## src/rtl/arm_lp_pkg.sv

```systemverilog
// rtl/arm_lp_pkg.sv - shared constants and types for the ARM-LP execute datapath
// Provides default widths, aluOp codes, NZCV flag bit positions and the
// execute-stage state encoding. No ports.
package arm_lp_pkg;

   localparam int DEF_DATA_WIDTH     = 32;
   localparam int DEF_REG_ADDR_WIDTH = 5;

   localparam logic [3:0] ALU_AND   = 4'b0000;
   localparam logic [3:0] ALU_ORR   = 4'b0001;
   localparam logic [3:0] ALU_ADD   = 4'b0010;
   localparam logic [3:0] ALU_LSL   = 4'b0011;
   localparam logic [3:0] ALU_LSR   = 4'b0100;
   localparam logic [3:0] ALU_SUB   = 4'b0110;
   localparam logic [3:0] ALU_PASSB = 4'b0111;
   localparam logic [3:0] ALU_MUL   = 4'b1000;
   localparam logic [3:0] ALU_NOR   = 4'b1100;

   // Bit positions inside the 4-bit {N,Z,C,V} flags word
   localparam int FLAG_N = 3;
   localparam int FLAG_Z = 2;
   localparam int FLAG_C = 1;
   localparam int FLAG_V = 0;

   typedef enum logic {
      IDLE     = 1'b0,
      MUL_BUSY = 1'b1
   } exec_state_t;

endpackage

```

## src/rtl/iter_multiplier.sv

```systemverilog
// rtl/iter_multiplier.sv - iterative unsigned shift-add multiplier, one bit per cycle
// Ports:
//   clock, reset          clock and synchronous active-high reset
//   start                 latch multiplicand/multiplier when not busy
//   multiplicand/multiplier  operands (DATA_WIDTH bits)
//   busy                  iterations in progress
//   done                  high during the final iteration cycle; product valid then
//   product               low DATA_WIDTH bits of the product (valid with done)
module iter_multiplier
   import arm_lp_pkg::*;
#(
   parameter int DATA_WIDTH = DEF_DATA_WIDTH
) (
   input  logic                  clock,
   input  logic                  reset,
   input  logic                  start,
   input  logic [DATA_WIDTH-1:0] multiplicand,
   input  logic [DATA_WIDTH-1:0] multiplier,
   output logic                  busy,
   output logic                  done,
   output logic [DATA_WIDTH-1:0] product
);

   localparam int CNT_W = $clog2(DATA_WIDTH);
   localparam logic [CNT_W-1:0] LAST_ITER = CNT_W'(DATA_WIDTH - 1);

   logic [DATA_WIDTH-1:0] acc;
   logic [DATA_WIDTH-1:0] a_reg;
   logic [DATA_WIDTH-1:0] b_reg;
   logic [CNT_W-1:0]      count;
   logic [DATA_WIDTH-1:0] partial;
   logic [DATA_WIDTH-1:0] acc_sum;

   assign partial = b_reg[0] ? a_reg : '0;
   assign acc_sum = acc + partial;

   // The last iteration's sum is handed out combinationally so the consumer
   // can register it on the same edge that retires the iteration.
   assign done    = busy && (count == LAST_ITER);
   assign product = acc_sum;

   always_ff @(posedge clock) begin
      if (reset) begin
         acc   <= '0;
         a_reg <= '0;
         b_reg <= '0;
         count <= '0;
         busy  <= 1'b0;
      end else if (start && !busy) begin
         acc   <= '0;
         a_reg <= multiplicand;
         b_reg <= multiplier;
         count <= '0;
         busy  <= 1'b1;
      end else if (busy) begin
         acc   <= acc_sum;
         a_reg <= a_reg << 1;
         b_reg <= b_reg >> 1;
         count <= count + 1'b1;
         if (done) begin
            busy <= 1'b0;
         end
      end
   end

endmodule

```

## src/rtl/execute_stage.sv

```systemverilog
// rtl/execute_stage.sv - ARM-LP execute stage: ALU, iterative MUL, branch target, registered outputs
// Ports:
//   clock, reset                     clock and synchronous active-high reset
//   inValid/inReady                  upstream handshake
//   aluOp, readData1, readData2      operation and operands
//   pcIn, pcOffsetFilled             branch target inputs
//   destRegIn, regWriteIn            writeback control, captured on accept
//   outValid/outReady                downstream handshake
//   aluResult, flags                 registered result and {N,Z,C,V}
//   branchTarget, destRegOut, regWriteOut  registered side-band outputs
module execute_stage
   import arm_lp_pkg::*;
#(
   parameter int DATA_WIDTH     = DEF_DATA_WIDTH,
   parameter int REG_ADDR_WIDTH = DEF_REG_ADDR_WIDTH
) (
   input  logic                      clock,
   input  logic                      reset,
   input  logic                      inValid,
   output logic                      inReady,
   input  logic [3:0]                aluOp,
   input  logic [DATA_WIDTH-1:0]     readData1,
   input  logic [DATA_WIDTH-1:0]     readData2,
   input  logic [DATA_WIDTH-1:0]     pcIn,
   input  logic [DATA_WIDTH-1:0]     pcOffsetFilled,
   input  logic [REG_ADDR_WIDTH-1:0] destRegIn,
   input  logic                      regWriteIn,
   output logic                      outValid,
   input  logic                      outReady,
   output logic [DATA_WIDTH-1:0]     aluResult,
   output logic [3:0]                flags,
   output logic [DATA_WIDTH-1:0]     branchTarget,
   output logic [REG_ADDR_WIDTH-1:0] destRegOut,
   output logic                      regWriteOut
);

   localparam int SH_W = $clog2(DATA_WIDTH);
   localparam int MSB  = DATA_WIDTH - 1;

   exec_state_t state;
   exec_state_t state_next;

   logic                  accept;
   logic                  is_mul;
   logic                  load_alu;
   logic                  mul_busy;
   logic                  mul_done;
   logic [DATA_WIDTH-1:0] mul_product;
   logic [3:0]            mul_flags;

   logic [DATA_WIDTH:0]   add_full;
   logic [DATA_WIDTH:0]   sub_full;
   logic [SH_W-1:0]       shamt;
   logic [DATA_WIDTH-1:0] alu_res;
   logic                  alu_c;
   logic                  alu_v;
   logic                  alu_known;
   logic [3:0]            alu_flags;

   assign inReady  = (state == IDLE) && !mul_busy && (!outValid || outReady);
   assign accept   = inValid && inReady;
   assign is_mul   = (aluOp == ALU_MUL);
   assign load_alu = accept && !is_mul;

   assign add_full = {1'b0, readData1} + {1'b0, readData2};
   assign sub_full = {1'b0, readData1} - {1'b0, readData2};
   assign shamt    = readData2[SH_W-1:0];

   always_comb begin
      alu_res   = '0;
      alu_c     = 1'b0;
      alu_v     = 1'b0;
      alu_known = 1'b1;
      case (aluOp)
         ALU_AND:   alu_res = readData1 & readData2;
         ALU_ORR:   alu_res = readData1 | readData2;
         ALU_ADD: begin
            alu_res = add_full[MSB:0];
            alu_c   = add_full[DATA_WIDTH];
            alu_v   = (readData1[MSB] == readData2[MSB]) && (alu_res[MSB] != readData1[MSB]);
         end
         ALU_LSL:   alu_res = readData1 << shamt;
         ALU_LSR:   alu_res = readData1 >> shamt;
         ALU_SUB: begin
            alu_res = sub_full[MSB:0];
            // No borrow out of the top bit means A >= B unsigned
            alu_c   = !sub_full[DATA_WIDTH];
            alu_v   = (readData1[MSB] != readData2[MSB]) && (alu_res[MSB] != readData1[MSB]);
         end
         ALU_PASSB: alu_res = readData2;
         ALU_NOR:   alu_res = ~(readData1 | readData2);
         default:   alu_known = 1'b0;
      endcase
   end

   // Unknown opcodes report all-zero flags, including Z
   assign alu_flags = alu_known ? {alu_res[MSB], (alu_res == '0), alu_c, alu_v} : 4'b0000;
   assign mul_flags = {mul_product[MSB], (mul_product == '0), 1'b0, 1'b0};

   iter_multiplier #(
      .DATA_WIDTH(DATA_WIDTH)
   ) u_mul (
      .clock       (clock),
      .reset       (reset),
      .start       (accept && is_mul),
      .multiplicand(readData1),
      .multiplier  (readData2),
      .busy        (mul_busy),
      .done        (mul_done),
      .product     (mul_product)
   );

   always_ff @(posedge clock) begin
      if (reset) begin
         state <= IDLE;
      end else begin
         state <= state_next;
      end
   end

   always_comb begin
      state_next = state;
      case (state)
         IDLE:     if (accept && is_mul) state_next = MUL_BUSY;
         MUL_BUSY: if (mul_done)         state_next = IDLE;
         default:  state_next = IDLE;
      endcase
   end

   // A MUL is only accepted when the output registers are empty or draining,
   // so the product can always be written when the multiplier finishes.
   always_ff @(posedge clock) begin
      if (reset) begin
         outValid     <= 1'b0;
         aluResult    <= '0;
         flags        <= 4'b0000;
         branchTarget <= '0;
         destRegOut   <= '0;
         regWriteOut  <= 1'b0;
      end else begin
         if (load_alu) begin
            aluResult <= alu_res;
            flags     <= alu_flags;
         end else if (mul_done) begin
            aluResult <= mul_product;
            flags     <= mul_flags;
         end
         if (accept) begin
            destRegOut   <= destRegIn;
            regWriteOut  <= regWriteIn;
            branchTarget <= pcIn + (pcOffsetFilled << 2);
         end
         if (load_alu || mul_done) begin
            outValid <= 1'b1;
         end else if (outReady) begin
            outValid <= 1'b0;
         end
      end
   end

endmodule

```

## config.mk

```make
export PLATFORM = asap7
export DESIGN_NAME = execute_stage
export DESIGN_NICKNAME = d
export VERILOG_FILES = /design/src/rtl/arm_lp_pkg.sv /design/src/rtl/iter_multiplier.sv /design/src/rtl/execute_stage.sv
export SDC_FILE = /design/constraint.sdc
export NUM_CORES = 1
export LEC_CHECK = 0
export BUFFER_PORTS_ARGS = -buffer_cell BUFx2_ASAP7_75t_R
export CORE_UTILIZATION = 40
export CORNER = TC
export DETAILED_ROUTE_END_ITERATION = 10
export HOLD_SLACK_MARGIN = 3.0
export REMOVE_ABC_BUFFERS = 1
export SETUP_SLACK_MARGIN = 5.0
export SYNTH_ARGS = -nofsm -noshare
export SYNTH_HDL_FRONTEND = slang
export SYNTH_HIERARCHICAL = 1
export SYNTH_MINIMUM_KEEP_SIZE = 0
export SYNTH_SLANG_ARGS = --single-unit
export TNS_END_PERCENT = 1
```

## constraint.sdc

```tcl
# times in ps, capacitances in fF
create_clock -name clock -period 890 [get_ports clock]
set_clock_uncertainty 15 [all_clocks]
set_input_delay 178 -clock clock [delete_from_list [all_inputs] [get_ports clock]]
set_output_delay 178 -clock clock [all_outputs]
set_load 2 [all_outputs]
```

## asap7_excerpts/config.mk

```make
# Excerpt of asap7/config.mk
# A value set with ?= is a default, which the design's own settings replace.
export DONT_USE_CELLS          = *x1p*_ASAP7* *xp*_ASAP7*
export DONT_USE_CELLS          += SDF* ICG*
export PLACE_DENSITY ?= 0.60
export MIN_ROUTING_LAYER       ?= M2
export MIN_CLK_ROUTING_LAYER   ?= M4
export MAX_ROUTING_LAYER       ?= M7
```

## asap7_excerpts/tech.lef

```lef
# Excerpt of asap7/lef/asap7_tech_1x_201209.lef
LAYER M1
  TYPE ROUTING ;
  DIRECTION VERTICAL ;
  PITCH 0.036 ;
  WIDTH 0.018 ;
END M1
LAYER M2
  TYPE ROUTING ;
  DIRECTION HORIZONTAL ;
  WIDTH 0.018 ;
  PITCH 0.045 0.036 ;
END M2
LAYER M3
  TYPE ROUTING ;
  DIRECTION VERTICAL ;
  PITCH 0.036 ;
  WIDTH 0.018 ;
END M3
LAYER M4
  TYPE ROUTING ;
  DIRECTION HORIZONTAL ;
  PITCH 0.048 ;
  WIDTH 0.024 ;
END M4
LAYER M5
  TYPE ROUTING ;
  DIRECTION VERTICAL ;
  PITCH 0.048 ;
  WIDTH 0.024 ;
END M5
LAYER M6
  TYPE ROUTING ;
  DIRECTION HORIZONTAL ;
  PITCH 0.064 ;
  WIDTH 0.032 ;
END M6
LAYER M7
  TYPE ROUTING ;
  DIRECTION VERTICAL ;
  PITCH 0.064 ;
  WIDTH 0.032 ;
  TYPE ROUTING ;
  DIRECTION VERTICAL ;
END M7
# Excerpt of asap7/lef/asap7sc7p5t_28_R_1x_220121a.lef
SITE asap7sc7p5t
  CLASS CORE ;
  SIZE 0.054 BY 0.270 ;
END asap7sc7p5t
```

## asap7_excerpts/setRC.tcl

```tcl
# Excerpt of asap7/setRC.tcl
# kohm/um and fF/um, for estimates until the routed wires are extracted.
set_layer_rc -layer M2 -resistance 4.62311E-02 -capacitance 1.84542E-01
set_layer_rc -layer M3 -resistance 3.63251E-02 -capacitance 1.53955E-01
set_layer_rc -layer M4 -resistance 2.03083E-02 -capacitance 1.89434E-01
set_layer_rc -layer M5 -resistance 1.93005E-02 -capacitance 1.71593E-01
set_layer_rc -layer M6 -resistance 1.18619E-02 -capacitance 1.76146E-01
set_layer_rc -layer M7 -resistance 1.25311E-02 -capacitance 1.47030E-01
set_wire_rc -signal -resistance 3.23151E-02 -capacitance 1.73323E-01
set_wire_rc -clock -resistance 5.13971E-02 -capacitance 1.44549E-01
```

## asap7_excerpts/cells.lib

```liberty
/* An excerpt, not the whole library; the values are those that the flow read. Cells: for some kinds
   of gate, the type with the most instances after synthesis of run 1. It also covers part of the
   worst setup path after layout of run 1. Some of that path's arcs have their delay table, with
   only the index points near the path's slews and loads. Where several tables fit an arc's edges,
   the slowest sets its delay; tables that set no delay on this path are left out. All files have
   the units and conditions of the first. Everything else is left out. */
/* asap7/lib/NLDM/asap7sc7p5t_AO_RVT_TT_nldm_211120.lib.gz */
library (asap7sc7p5t_AO_RVT_TT_nldm_211120) {
  delay_model : table_lookup;
  capacitive_load_unit (1,ff);
  leakage_power_unit : "1pW";
  time_unit : "1ps";
  voltage_unit : "1V";
  nom_temperature : 25;
  nom_voltage : 0.7;
  operating_conditions (PVT_0P7V_25C) {
    process : 1;
    temperature : 25;
    voltage : 0.7;
  }
  lu_table_template (delay_template_7x7_x1) {
    variable_1 : input_net_transition;
    variable_2 : total_output_net_capacitance;
  }
  cell (AO21x1_ASAP7_75t_R) {
    area : 0.08748;
    pin (Y) {
      direction : output;
      function : "(A1 * A2) + (B)";
      timing () {
        related_pin : "B";
        timing_sense : positive_unate;
        timing_type : combinational;
        when : "(!A1 * A2)";
        cell_fall (delay_template_7x7_x1) {
          index_1 ("5, 10, 20");
          index_2 ("0.72, 1.44");
          values ( \
            "20.81, 23.8612", \
            "22.0584, 25.1099", \
            "24.6174, 27.6486" \
          );
        }
      }
    }
    pin (A1) {
      direction : input;
      capacitance : 0.556025;
    }
    pin (A2) {
      direction : input;
      capacitance : 0.57002;
    }
    pin (B) {
      direction : input;
      capacitance : 0.570737;
    }
  }
}
/* asap7/lib/NLDM/asap7sc7p5t_INVBUF_RVT_TT_nldm_220122.lib.gz */
library (asap7sc7p5t_INVBUF_RVT_TT_nldm_211120) {
  cell (BUFx2_ASAP7_75t_R) {
    area : 0.0729;
    leakage_power () {
      value : 136.426;
    }
    pin (Y) {
      direction : output;
      function : "A";
    }
    pin (A) {
      direction : input;
      capacitance : 0.534279;
    }
  }
  cell (INVx1_ASAP7_75t_R) {
    area : 0.04374;
    leakage_power () {
      value : 51.1588;
    }
    pin (Y) {
      direction : output;
      function : "!A";
    }
    pin (A) {
      direction : input;
      capacitance : 0.619928;
    }
  }
}
/* asap7/lib/NLDM/asap7sc7p5t_OA_RVT_TT_nldm_211120.lib.gz */
library (asap7sc7p5t_OA_RVT_TT_nldm_211120) {
  lu_table_template (delay_template_7x7_x1) {
    variable_1 : input_net_transition;
    variable_2 : total_output_net_capacitance;
  }
  cell (OA211x2_ASAP7_75t_R) {
    area : 0.11664;
    leakage_power () {
      value : 158.446;
    }
    pin (Y) {
      direction : output;
      function : "(A1 * B * C) + (A2 * B * C)";
      timing () {
        related_pin : "B";
        timing_sense : positive_unate;
        timing_type : combinational;
        when : "(A1 * A2 * C)";
        cell_fall (delay_template_7x7_x1) {
          index_1 ("5, 10");
          index_2 ("1.44, 2.88, 5.76");
          values ( \
            "35.09, 39.0991, 45.5272", \
            "36.8354, 40.8781, 47.2683" \
          );
        }
      }
    }
    pin (A1) {
      direction : input;
      capacitance : 0.488092;
    }
    pin (A2) {
      direction : input;
      capacitance : 0.516908;
    }
    pin (B) {
      direction : input;
      capacitance : 0.393812;
    }
    pin (C) {
      direction : input;
      capacitance : 0.404454;
    }
  }
}
/* asap7/lib/NLDM/asap7sc7p5t_SEQ_RVT_TT_nldm_220123.lib */
library (asap7sc7p5t_SEQ_RVT_TT_nldm_220123) {
  lu_table_template (delay_template_7x7) {
    variable_1 : input_net_transition;
    variable_2 : total_output_net_capacitance;
  }
  cell (DFFHQNx3_ASAP7_75t_R) {
    area : 0.32076;
    pin (QN) {
      direction : output;
      function : "IQN";
      timing () {
        related_pin : "CLK";
        timing_sense : non_unate;
        timing_type : rising_edge;
        cell_fall (delay_template_7x7) {
          index_1 ("10, 20");
          index_2 ("11.52, 23.04");
          values ( \
            "92.085, 109.699", \
            "95.4134, 113.024" \
          );
        }
      }
    }
    pin (CLK) {
      direction : input;
      capacitance : 0.475262;
    }
    pin (D) {
      direction : input;
      capacitance : 0.55868;
    }
    ff (IQN,IQNN) {
      clocked_on : "CLK";
      next_state : "!D";
    }
  }
}
/* asap7/lib/NLDM/asap7sc7p5t_SIMPLE_RVT_TT_nldm_211120.lib.gz */
library (asap7sc7p5t_SIMPLE_RVT_TT_nldm_211120) {
  lu_table_template (delay_template_7x7_x1) {
    variable_1 : input_net_transition;
    variable_2 : total_output_net_capacitance;
  }
  cell (OR2x2_ASAP7_75t_R) {
    area : 0.08748;
    pin (Y) {
      direction : output;
      function : "(A) + (B)";
      timing () {
        related_pin : "B";
        timing_sense : positive_unate;
        timing_type : combinational;
        cell_fall (delay_template_7x7_x1) {
          index_1 ("10, 20, 40");
          index_2 ("1.44, 2.88");
          values ( \
            "24.0987, 27.5225", \
            "27.3217, 30.7461", \
            "33.2661, 36.7419" \
          );
        }
      }
    }
    pin (A) {
      direction : input;
      capacitance : 0.506717;
    }
    pin (B) {
      direction : input;
      capacitance : 0.520764;
    }
  }
  cell (XNOR2x2_ASAP7_75t_R) {
    area : 0.16038;
    pin (Y) {
      direction : output;
      function : "(A * B) + (!A * !B)";
      timing () {
        related_pin : "A";
        timing_sense : negative_unate;
        timing_type : combinational;
        when : "!B";
        cell_rise (delay_template_7x7_x1) {
          index_1 ("5, 10, 20");
          index_2 ("1.44, 2.88, 5.76");
          values ( \
            "28.9337, 32.2517, 38.2546", \
            "30.276, 33.5852, 39.6059", \
            "32.8098, 36.1155, 42.1273" \
          );
        }
      }
    }
    pin (A) {
      direction : input;
      capacitance : 0.972655;
    }
    pin (B) {
      direction : input;
      capacitance : 0.940348;
    }
  }
}
```

Use of the excerpt's cells after synthesis of run 1
instances and area
  cell              number  area of all instances (µm²)
  OA211x2           271     31.609
  BUFx2             248     18.079
  INVx1             233     10.191
  AO21x1            190     16.621
  XNOR2x2           146     23.415
  OR2x2             108     9.448
  other types (45)  1957    256.054
  all cells         3153    365.419

Slew, load and delay along the final worst setup path of run 1
Extracted parasitics: loads include the wires, and delays are computed at the effective capacitance, not at the whole load.

start of the path
  path type = reg2reg
  clock arrival at the launching flip-flop = 87.1 ps

arc by arc
  cell      timing arc  edge in and out  input wire delay (ps)  input transition (ps)  fanout  load (fF)  arc delay (ps)  arrival at the output (ps)
  DFFHQNx3  CLK to QN   rise to fall     0.0                    16.0                   17      15.99      98.2            185.3
  BUFx6f    A to Y      fall to fall     7.8                    72.9                   88      76.27      46.2            239.3
  OR5x1     C to Y      fall to fall     66.6                   223.3                  2       1.33       75.9            381.7
  AO33x2    B3 to Y     fall to fall     0.2                    24.3                   4       3.02       51.1            433.0
  OR2x2     B to Y      fall to fall     0.6                    21.3                   1       0.65       25.8            459.5
  AO21x1    B to Y      fall to fall     0.1                    8.5                    1       0.49       20.7            480.2
  OA211x2   B to Y      fall to fall     0.0                    8.3                    1       2.23       38.2            518.5
  XNOR2x2   A to Y      fall to rise     0.7                    18.7                   3       2.79       35.4            554.6
  XNOR2x2   B to Y      rise to fall     0.3                    18.8                   2       2.56       40.5            595.4
  OR4x1     A to Y      fall to fall     0.5                    17.2                   1       0.72       34.2            630.1
  OR5x1     E to Y      fall to fall     0.0                    13.8                   1       1.80       53.5            683.7
  OR4x1     C to Y      fall to fall     0.3                    24.6                   1       1.94       46.2            730.1
  NAND2x1   B to Y      fall to rise     0.4                    23.5                   1       1.01       15.6            746.1
  AND3x1    C to Y      rise to rise     0.1                    44.9                   1       0.62       29.0            775.1
  AO21x2    B to Y      rise to rise     0.0                    16.8                   1       0.60       17.7            792.9

at the end point
  arrival = 792.9 ps
  required time = 944.4 ps
  path slack = 151.4 ps

==> results of run 1 <==
==> cells by family after synthesis <==
group,after synthesis
compound gates,1058
buf+inv,540
simple gates,1015
xor+xnor,223
fa+ha+maj,140
flops,177
==> cell usage after synthesis, types with 8 or more instances <==
library cell	number	area share, %
XOR2x2	64	2.8
AO21x1	190	4.5
AND2x2	161	3.9
AND4x1	31	0.87
OAI21x1	37	1.2
AOI221x1	14	0.78
AOI211x1	104	5.0
OA221x2	14	0.89
AO22x1	26	0.93
AO222x2	15	0.72
OA22x2	8	0.32
DFFHQNx1	177	14
XNOR2x1	13	0.62
NAND3x1	9	0.40
AOI21x1	68	2.2
OR2x2	108	2.6
AO31x2	12	0.77
AND3x1	110	2.6
OA211x2	271	8.7
AND5x1	8	0.26
BUFx3	38	0.91
OR3x1	146	3.5
NOR2x1	114	2.7
AOI22x1	18	0.72
AO32x1	36	1.1
AO33x2	13	0.52
XNOR2x2	146	6.4
OA21x2	154	4.3
OA31x2	12	0.72
AO221x1	41	1.6
INVx1	233	2.8
MAJx2	136	4.9
OR5x1	36	1.1
OR4x1	56	1.6
BUFx6f	9	0.36
NAND2x1	228	5.5
OAI22x1	8	0.32
BUFx2	248	4.9
==> worst paths after layout <==
path                                      start               to  slack, ps  cells after the start
worst max-delay path             u_mul/b_reg[0]         flags[2]        151                     14
worst max register to register   u_mul/b_reg[0]         flags[2]        151                     14
worst min register to register  u_mul/b_reg[16]  u_mul/b_reg[15]         38                      1
worst min-delay path            u_mul/b_reg[16]  u_mul/b_reg[15]         38                      1
==> power groups by stage <==
stage / combinational (W) / sequential (W) / clock, W
floorplan: 0.000275 / 0.000275 / 0
global placement: 0.000373 / 0.000276 / 0
detailed placement: 0.000374 / 0.000276 / 0
CTS: 0.000375 / 0.000268 / 0.000293
global route: 0.000391 / 0.000269 / 0.000301
finish: 0.000378 / 0.000268 / 0.000290
==> area by class of cell <==
type	count	area (um2)	share of cell area (%)
multi-input combinational	2436	279.4	73.91
clock buffer	20	6.386	1.690
timing repair buffer	249	19.35	5.119
inverter	238	10.54	2.789
clock inverter	12	2.581	0.6828
sequential	177	51.66	13.67
tap	278	8.106	2.145
==> metrics by stage <==
stage          utilization [%]  area, um2
6_report                 41.78      378.0
5_1_grt                  41.78      378.0
4_1_cts                  41.78      378.0
3_5_place_dp             40.79      369.0
3_3_place_gp             40.76      368.7
2_1_floorplan                -      341.4
==> metal layers <==
metal	vias to the layer above	GRT usage, %
M6	2	0
M4	212	3.399
M7	-	0
M1	11390	-
M5	4	1.991
M2	17080	30.06
M3	2254	23.01
==> flow_summary.toml, run 1 <==
[timing]
final-hold-violation-count = 0
slew_violations = 0
fin_crit_ps = 738.6
period_share_pct = 82.99
final.setup.tns_ps = 0
whs_ps = 38.27
worst_slack_ps = 151.4
setup_viol = 0
tightestPinTransition_ps = 260.0
rsz0062_at_grt = "no"
fmax_ghz = 1.354
slew_headroom_pct = 18.76

[detailed_routing]
drcViolationCount = 0
postRouteAntennaNets = 0
vias_per_cell = 9.074
drt_wl_total_um = 10780
wl_m2_um = 4320
top_layer_used = "M7"
vias = 30940
wl_m4_um = 1239
first_pass_iters = 5
avgRoutedWirePerCell_um = 3.162
drt_iter0_markers = 1042
m3_length_um = 4983

[floorplanning]
chipWidth_um = 32.22
start_util_pct = 40.39
num_rows = 111
ios = 218
core_um2 = 904.7
dieArea_um2 = 1038
die_y_um = 32.22

[synth]
synth_area_um2 = 365.4
avgSynthCellArea_um2 = 0.1159
yosysUniqueCellTypes = 51
ys_async_sr_fraction_pct = 0
synth_cells = 3153
synth_comb_area_leader = "compound AO/OA/AOI/OAI gates"
yosys_register_bits = 177
yosysWarnings = 33
synthFlopType = "DFFHQNx1"
synth_compound_area_share_pct = 36.14
synth_xor_area_share_pct = 9.839
synth-simple-area-share_pct = 25.36
synth_fa_ha_area_share_pct = 5.107
yosysSeqAreaShare_pct = 14.12

[final_layout]
final_common_cell = "OA211x2"
fill_cells = 4824
layout_common_cells = "OA211x2 (271), INVx1 (230), NAND2x1 (228)"
instances_no_fill = 3410
syn_to_final_growth_pct = 3.435
finalNetCount = 3265
n_antenna_cell = 0
final_layout_size_suffix_gt1_share_pct = 45.56

[clocking]
cts_resized = 0
postCtsHoldBufs = 0
numCtsBuffers = 17
clk_pin_slew_ps = 16
cts.path.max_buffers = 2
cts_tree = "built"
h-tree-depth = 4
cts-root-buf = "BUFx8"
post-cts-setup-buffers = 0
clkSinkCount = 177
insertion_delay_ps = 89

[placed_design]
dpl.cell_count = 3378
dp_slack_ps = 141.6
gp_congestion = 0.6439
dp.final_hpwl_um = 8336
numPortBuffers = 215

[pwr]
p_clk_share_pct = 31.0
total_power_w = 0.0009366
p_per_area_nw_per_um2 = 2478
pwr-share-seq_pct = 28.6
power_switching_w = 0.0003373
max-vdd-ir-drop_mv = 1.878
p_sw_share_pct = 36.01
leakage_nw = 325.0
p_comb_share_pct = 40.4
internal-power_w = 0.0005990

[grt]
grt_pass1_wl_um = 15580
grt_use_total_pct = 12.01
grt_max_degree = 132
overflow = 0
grt_pass1_vias = 26010

[worst_setup_path]
cp_data_required_time_ps = 944
path_buf_inv = 1
cp_max_fo = 88
cp_slowest_cell = "DFFHQNx3"
cpPeakStageDelay_ps = 98
endpoint_kind = "flop"
arrival_ps = 793
cp-start-kind = "flop"
cpLargestDelayFamily = "simple AND/OR/NAND/NOR gates"
crit_chain = "BUFx6f, OR5x1, AO33x2, OR2x2, AO21x1, OA211x2, XNOR2x2, XNOR2x2, OR4x1, OR5x1, OR4x1, NAND2x1, AND3x1, AO21x2"
critPathKind = "flop to flop"

[worst_hold_path]
hold_class = "flop to flop"

[status]
status = "completed"

[flow_run]
max-cap-violations = 0
Power figures use the tool's default switching activity.
==> run 2, diff against run 1 <==
--- a/config.mk
+++ b/config.mk
@@ -5,6 +5,7 @@
 export SDC_FILE = /design/constraint.sdc
 export NUM_CORES = 1
 export LEC_CHECK = 0
+export ABC_AREA = 1
 export BUFFER_PORTS_ARGS = -buffer_cell BUFx2_ASAP7_75t_R
 export CORE_UTILIZATION = 40
 export CORNER = TC
==> constraint.sdc (replaced) <==
# times in ps, capacitances in fF
create_clock -name clock -period 684 [get_ports clock]
set_clock_uncertainty 15 [all_clocks]
set_input_delay 136.8 -clock clock [delete_from_list [all_inputs] [get_ports clock]]
set_output_delay 136.8 -clock clock [all_outputs]
set_load 2 [all_outputs]
==> run 2 against run 1 <==
Net effect: sequential power rose by 25%; via count decreased by 4.0%; total power is 28% higher; largest power group unchanged; worst setup slack worse by 58 ps.
==> flow_summary.toml, run 2 <==
[status]
status = "completed"

[placed_design]
gp_congestion = 0.6415
numPortBuffers = 215
dp.final_hpwl_um = 8804
place_area_um2 = 388.7
dpl.cell_count = 3913

[final_layout]
final_common_cell = "INVx1"
finalNetCount = 3795
instances_no_fill = 3945
final_layout_size_suffix_gt1_share_pct = 28.56
multi_input_area_um2 = 285.4
syn_to_final_growth_pct = 5.242
layout_common_cells = "INVx1 (471), NAND2x1 (412), NOR2x1 (390)"
n_antenna_cell = 0
final_cell_area_um2 = 396.6
seq_area_um2 = 51.63
fill_cells = 5299

[synth]
netlist_top_cells_area = "DFFHQNx1 (14%), AOI21x1 (11%), NAND2x1 (9.6%)"
synth_cells = 3561
synth_fa_ha_area_share_pct = 0.4952
yosys_register_bits = 177
synth_comb_area_leader = "compound AO/OA/AOI/OAI gates"
synth_compound_area_share_pct = 36.41
yosysWarnings = 33
synth_xor_area_share_pct = 6.642
synth_top_area_cell = "DFFHQNx1"
synth_top_cell_area_share_pct = 13.69
synthFlopType = "DFFHQNx1"
yosysSeqAreaShare_pct = 13.69
synth_area_um2 = 376.9
synth-simple-area-share_pct = 32.19
yosysMostFrequentCell = "INVx1"
avgSynthCellArea_um2 = 0.1058
synth_commonest_cells = "INVx1 (476), NAND2x1 (412), NOR2x1 (390)"
yosysUniqueCellTypes = 43
ys_async_sr_fraction_pct = 0

[clocking]
postCtsHoldBufs = 0
numCtsBuffers = 17
cts-root-buf = "BUFx8"
cts_resized = 0
post-cts-setup-buffers = 0
clk_pin_slew_ps = 15
cts_tree = "built"
cts.path.max_buffers = 2
clkSinkCount = 177
h-tree-depth = 4
insertion_delay_ps = 87

[worst_hold_path]
hold_class = "flop to flop"

[worst_setup_path]
endpoint_kind = "flop"
arrival_ps = 642
critPathKind = "flop to flop"
r2r_slack_ps = 93
cp_max_fo = 17
cp_data_required_time_ps = 735
cp-start-kind = "flop"

[pwr]
p_clk_share_pct = 29.6
internal-power_w = 0.0007348
p_sw_share_pct = 38.58
pwr-share-seq_pct = 28.0
power_switching_w = 0.0004619
leakage_nw = 338.0
p_comb_share_pct = 42.4
max-vdd-ir-drop_mv = 1.960
p_per_area_nw_per_um2 = 3018

[timing]
tightestPinTransition_ps = 215.6
slew_violations = 0
period_share_pct = 86.37
slew_headroom_pct = 32.61
whs_ps = 50.86
final.setup.tns_ps = 0
final-hold-violation-count = 0
setup_viol = 0
rsz0062_at_grt = "no"
fmax_ghz = 1.693
fin_crit_ps = 590.8

[detailed_routing]
first_pass_iters = 4
drt_wl_total_um = 10420
vias_per_cell = 7.532
vias = 29710
drt_iter0_markers = 395
postRouteAntennaNets = 0
avgRoutedWirePerCell_um = 2.642
drcViolationCount = 0

[grt]
grt_use_total_pct = 11.52
grt_max_degree = 97
grt_pass1_wl_um = 15130
overflow = 0
grt_pass1_vias = 26230

[floorplanning]
dieArea_um2 = 1069
start_util_pct = 40.35
ios = 218
die_y_um = 32.70
num_rows = 113
core_um2 = 934.2
chipWidth_um = 32.70

[flow_run]
max-cap-violations = 0
==> run 2: stage by stage <==
| stage | power, W | setup slack, ps | util [%] |
|---|---|---|---|
| after floorplan | 0.0007366 | -397.3 | - |
| after global placement | 0.0008475 | 98.14 | 41.61 |
| after detailed placement | 0.0008493 | 94.78 | 41.61 |
| after CTS | 0.001201 | 90.79 | 42.46 |
| after global routing | 0.001233 | 75.73 | 42.46 |
| final | 0.001197 | 93.20 | 42.46 |
==> run 2: cell families after synthesis <==
| kind of cell | after synthesis |
|---|---|
| compound gates | 1244 |
| fa+ha+maj | 12 |
| flops | 177 |
| buf+inv | 699 |
| xor+xnor | 156 |
| simple gates | 1273 |
==> run 2: cell type report <==
| class | instances | share of cell area (%) |
|---|---|---|
| clock buffer | 22 | 1.632 |
| inverter | 519 | 5.958 |
| timing repair buffer | 249 | 4.988 |
| multi-input combinational | 2685 | 71.96 |
| tap | 283 | 2.080 |
| sequential | 177 | 13.02 |
| clock inverter | 10 | 0.3639 |
==> run 2: final timing paths <==
check,from,to,depth (start not counted)
setup / recovery,u_mul/b_reg[0],flags[2],17
hold / removal,u_mul/count[0],u_mul/count[0],2
setup reg to reg,u_mul/b_reg[0],flags[2],17
hold reg to reg,u_mul/count[0],u_mul/count[0],2
==> run 2: power by group through the flow <==
stage | clock, W | sequential (W) | combinational, W
CTS | 0.000360 | 0.000335 | 0.000505
floorplan | 0 | 0.000344 | 0.000392
global route | 0.000369 | 0.000335 | 0.000528
global placement | 0 | 0.000345 | 0.000503
detailed placement | 0 | 0.000345 | 0.000505
finish | 0.000355 | 0.000335 | 0.000507
==> run 2: routing by layer <==
metal	vias up	routed length, um	GRT usage (%)
M6	0	0	0
M1	11700	-	-
M2	16310	3948	26.06
M5	0	352	2.581
M4	260	834	2.382
M3	1445	5285	24.61
M7	-	0	0
==> run 2: worst max-delay path, stage by stage (launching register included) <==
cell	delay, ps
DFFHQNx2	103
BUFx6f	53
NOR2x2	29
XOR2x2	53
NOR2x2	23
NAND2x1	25
NOR2x1	21
NAND2x1	22
INVx1	15
OAI21x1	13
NAND3x1	13
NAND2x1	22
INVx1	16
OR4x1	41
NOR2x1	14
AND5x1	45
AOI21x1	13
AOI21x1	13
==> run 3, diff against run 2 <==
--- a/config.mk
+++ b/config.mk
@@ -15,7 +15,5 @@
 export SETUP_SLACK_MARGIN = 5.0
 export SYNTH_ARGS = -nofsm -noshare
 export SYNTH_HDL_FRONTEND = slang
-export SYNTH_HIERARCHICAL = 1
-export SYNTH_MINIMUM_KEEP_SIZE = 0
 export SYNTH_SLANG_ARGS = --single-unit
 export TNS_END_PERCENT = 1
==> run 3 against run 2 <==
Net effect: combinational power shrank 5.9%; die area down 7.6%; area after synthesis down 8.1%.
==> flow_summary.toml, run 3 <==
[detailed_routing]
drt_iter0_markers = 462
drcViolationCount = 0
drt_wl_total_um = 9702
postRouteAntennaNets = 0
wl_m4_um = 961
avgRoutedWirePerCell_um = 2.597
vias = 28250
wl_m2_um = 3692
vias_per_cell = 7.560
first_pass_iters = 4
m3_length_um = 4704

[synth]
yosysSeqAreaShare_pct = 14.90
synth_cells = 3285
yosysUniqueCellTypes = 43
yosysMostFrequentCell = "INVx1"
avgSynthCellArea_um2 = 0.1055
synth_comb_area_leader = "compound AO/OA/AOI/OAI gates"
ys_async_sr_fraction_pct = 0
synth_xor_area_share_pct = 4.860
netlist_top_cells_area = "DFFHQNx1 (15%), NOR2x1 (10%), OAI21x1 (9.9%)"
synth_fa_ha_area_share_pct = 0.4839
synthFlopType = "DFFHQNx1"
synth-simple-area-share_pct = 33.66
synth_top_cell_area_share_pct = 14.90
yosys_register_bits = 177
synth_commonest_cells = "INVx1 (400), NOR2x1 (399), NAND2x1 (371)"
yosysWarnings = 1
synth_area_um2 = 346.5
synth_compound_area_share_pct = 36.67
synth_top_area_cell = "DFFHQNx1"

[final_layout]
final_common_cell = "NOR2x1"
n_antenna_cell = 0
syn_to_final_growth_pct = 7.924
fill_cells = 4805
layout_common_cells = "NOR2x1 (399), INVx1 (397), NAND2x1 (371)"
finalNetCount = 3599
instances_no_fill = 3736
final_core_util_pct = 43.65
final_layout_size_suffix_gt1_share_pct = 30.04

[clocking]
cts_resized = 0
clkSinkCount = 177
numCtsBuffers = 17
h-tree-depth = 4
insertion_delay_ps = 91
cts.path.max_buffers = 2
cts-root-buf = "BUFx8"
clk_pin_slew_ps = 16
post-cts-setup-buffers = 0
cts_tree = "built"
postCtsHoldBufs = 0

[worst_setup_path]
r2r_end = "flags[2]"
cp_data_required_time_ps = 734
arrival_ps = 654
endpoint_kind = "flop"
reg2reg_depth = 17
r2r_slack_ps = 150
cp_max_fo = 5
critPathKind = "primary input to flop"
r2r-start = "u_mul.b_reg[0]"
cp-start-kind = "primary input"

[pwr]
max-vdd-ir-drop_mv = 2.555
p_per_area_nw_per_um2 = 3087
leakage_nw = 326.1

[flow_run]
max-cap-violations = 0

[placed_design]
dpl.cell_count = 3704
gp_congestion = 0.6722
numPortBuffers = 215
dp.final_hpwl_um = 8163
dp_slack_ps = 3.794

[status]
status = "completed"

[worst_hold_path]
min_to = "branchTarget[3]"
hold_class = "flop to flop"
hold_depth = 1
min_from = "branchTarget[3]"

[timing]
final-hold-violation-count = 0
fmax_ghz = 1.655
worst_slack_ps = 79.89
slew_headroom_pct = 22.38
slew_violations = 0
tightestPinTransition_ps = 248.4
rsz0062_at_grt = "no"
period_share_pct = 88.32
setup_viol = 0
fin_crit_ps = 604.1

[floorplanning]
dieArea_um2 = 987.8
num_rows = 108
ios = 218
start_util_pct = 40.45
core_um2 = 856.6
die_y_um = 31.43
chipWidth_um = 31.43

[grt]
grt_max_degree = 89
grt_pass1_wl_um = 14260
overflow = 0
grt_use_total_pct = 11.68
grt_pass1_vias = 24860
run 3: cell types whose count changed in the layout (fill, tap and decap cells not counted), moves of 14 or more:
cell / delta
XOR2x2: -49
NAND3x1: -18
AND2x2: +45
INVx1: -74
BUFx3: +63
NAND2x1: -41
AOI21x1: -107
AO221x1: +14
OA211x2: +14
INVx2: -16
OR3x1: +28
NOR2x2: -32
OAI22x1: +17
OA21x2: -27
run 3: worst max-delay path by stage:
stage,from,to,slack (ps),cells past startpoint
after global routing,readData1[11],flags[2],67,23
final,readData2[3],flags[2],80,24
after detailed placement,readData1[11],flags[2],4,23
after global placement,readData2[3],flags[2],3,24
after floorplan,u_mul.busy,u_mul.a_reg[11],-519,8
after CTS,readData1[11],flags[2],92,23
run 3: cell type report:
type,instances,area [um2],share of cell area (%)
multi-input cells,2520,262.2,70.12
flip-flops and latches,177,51.64,13.81
repair buffers,316,25.69,6.870
inverters,420,18.79,5.026
well taps,271,7.902,2.113
clock buffers,20,5.934,1.587
clock inverters,12,1.779,0.4757
run 3: cell families (layout without fill, tap and decap cells):
family | after synthesis | after routing
and+or+nand+nor | 1261 | 1261
AOI/OAI and AO/OA | 1144 | 1144
buffers and inverters | 588 | 768
DFF | 177 | 177
xor gates and xnor gates | 105 | 105
adders and majority gates | 10 | 10
run 3: power breakdown:
part | switching [W] | internal (W)
Combinational | 0.000285 | 0.000191
Sequential | 0.00000662 | 0.000328
Clock | 0.000149 | 0.000194
run 3: stage by stage:
step / total power, W / hold slack [ps] / TNS (ps) / cell area [um2]
after floorplan: 0.0007023 / 36.37 / -41153 / 332.5
after global placement: 0.0008168 / 38.06 / 0 / 366.2
after detailed placement: 0.0008186 / 37.96 / 0 / 366.2
after CTS: 0.001155 / 38.76 / 0 / 373.9
after global routing: 0.001188 / 39.15 / 0 / 373.9
final: 0.001154 / 38.82 / 0 / 373.9
run 3: metal layers:
metal	GRT usage (%)	share of wire, %	vias to the layer above
M7	0	0	-
M6	0	0.031	0
M5	2.784	3.5	2
M4	2.957	9.9	226
M3	23.75	48	1512
M2	27.11	38	15400
M1	-	-	11110
run 3: critical path: stages:
cell and delay (ps):
BUFx2 31, NAND2x2 26, INVx2 15, NOR2x1 16, NAND2x1 15, OR2x2 26, OAI21x1 21, NAND3x1 19
AOI21x1 23, INVx1 20, NAND2x1 17, AO21x2 25, INVx2 10, FAx1 46, NAND2x1 20, AND5x1 42
AND2x2 20, AND2x2 21, OAI21x1 18, NOR3x1 20, NAND3x1 14, NOR2x1 14, OAI21x1 14, AOI21x1 16
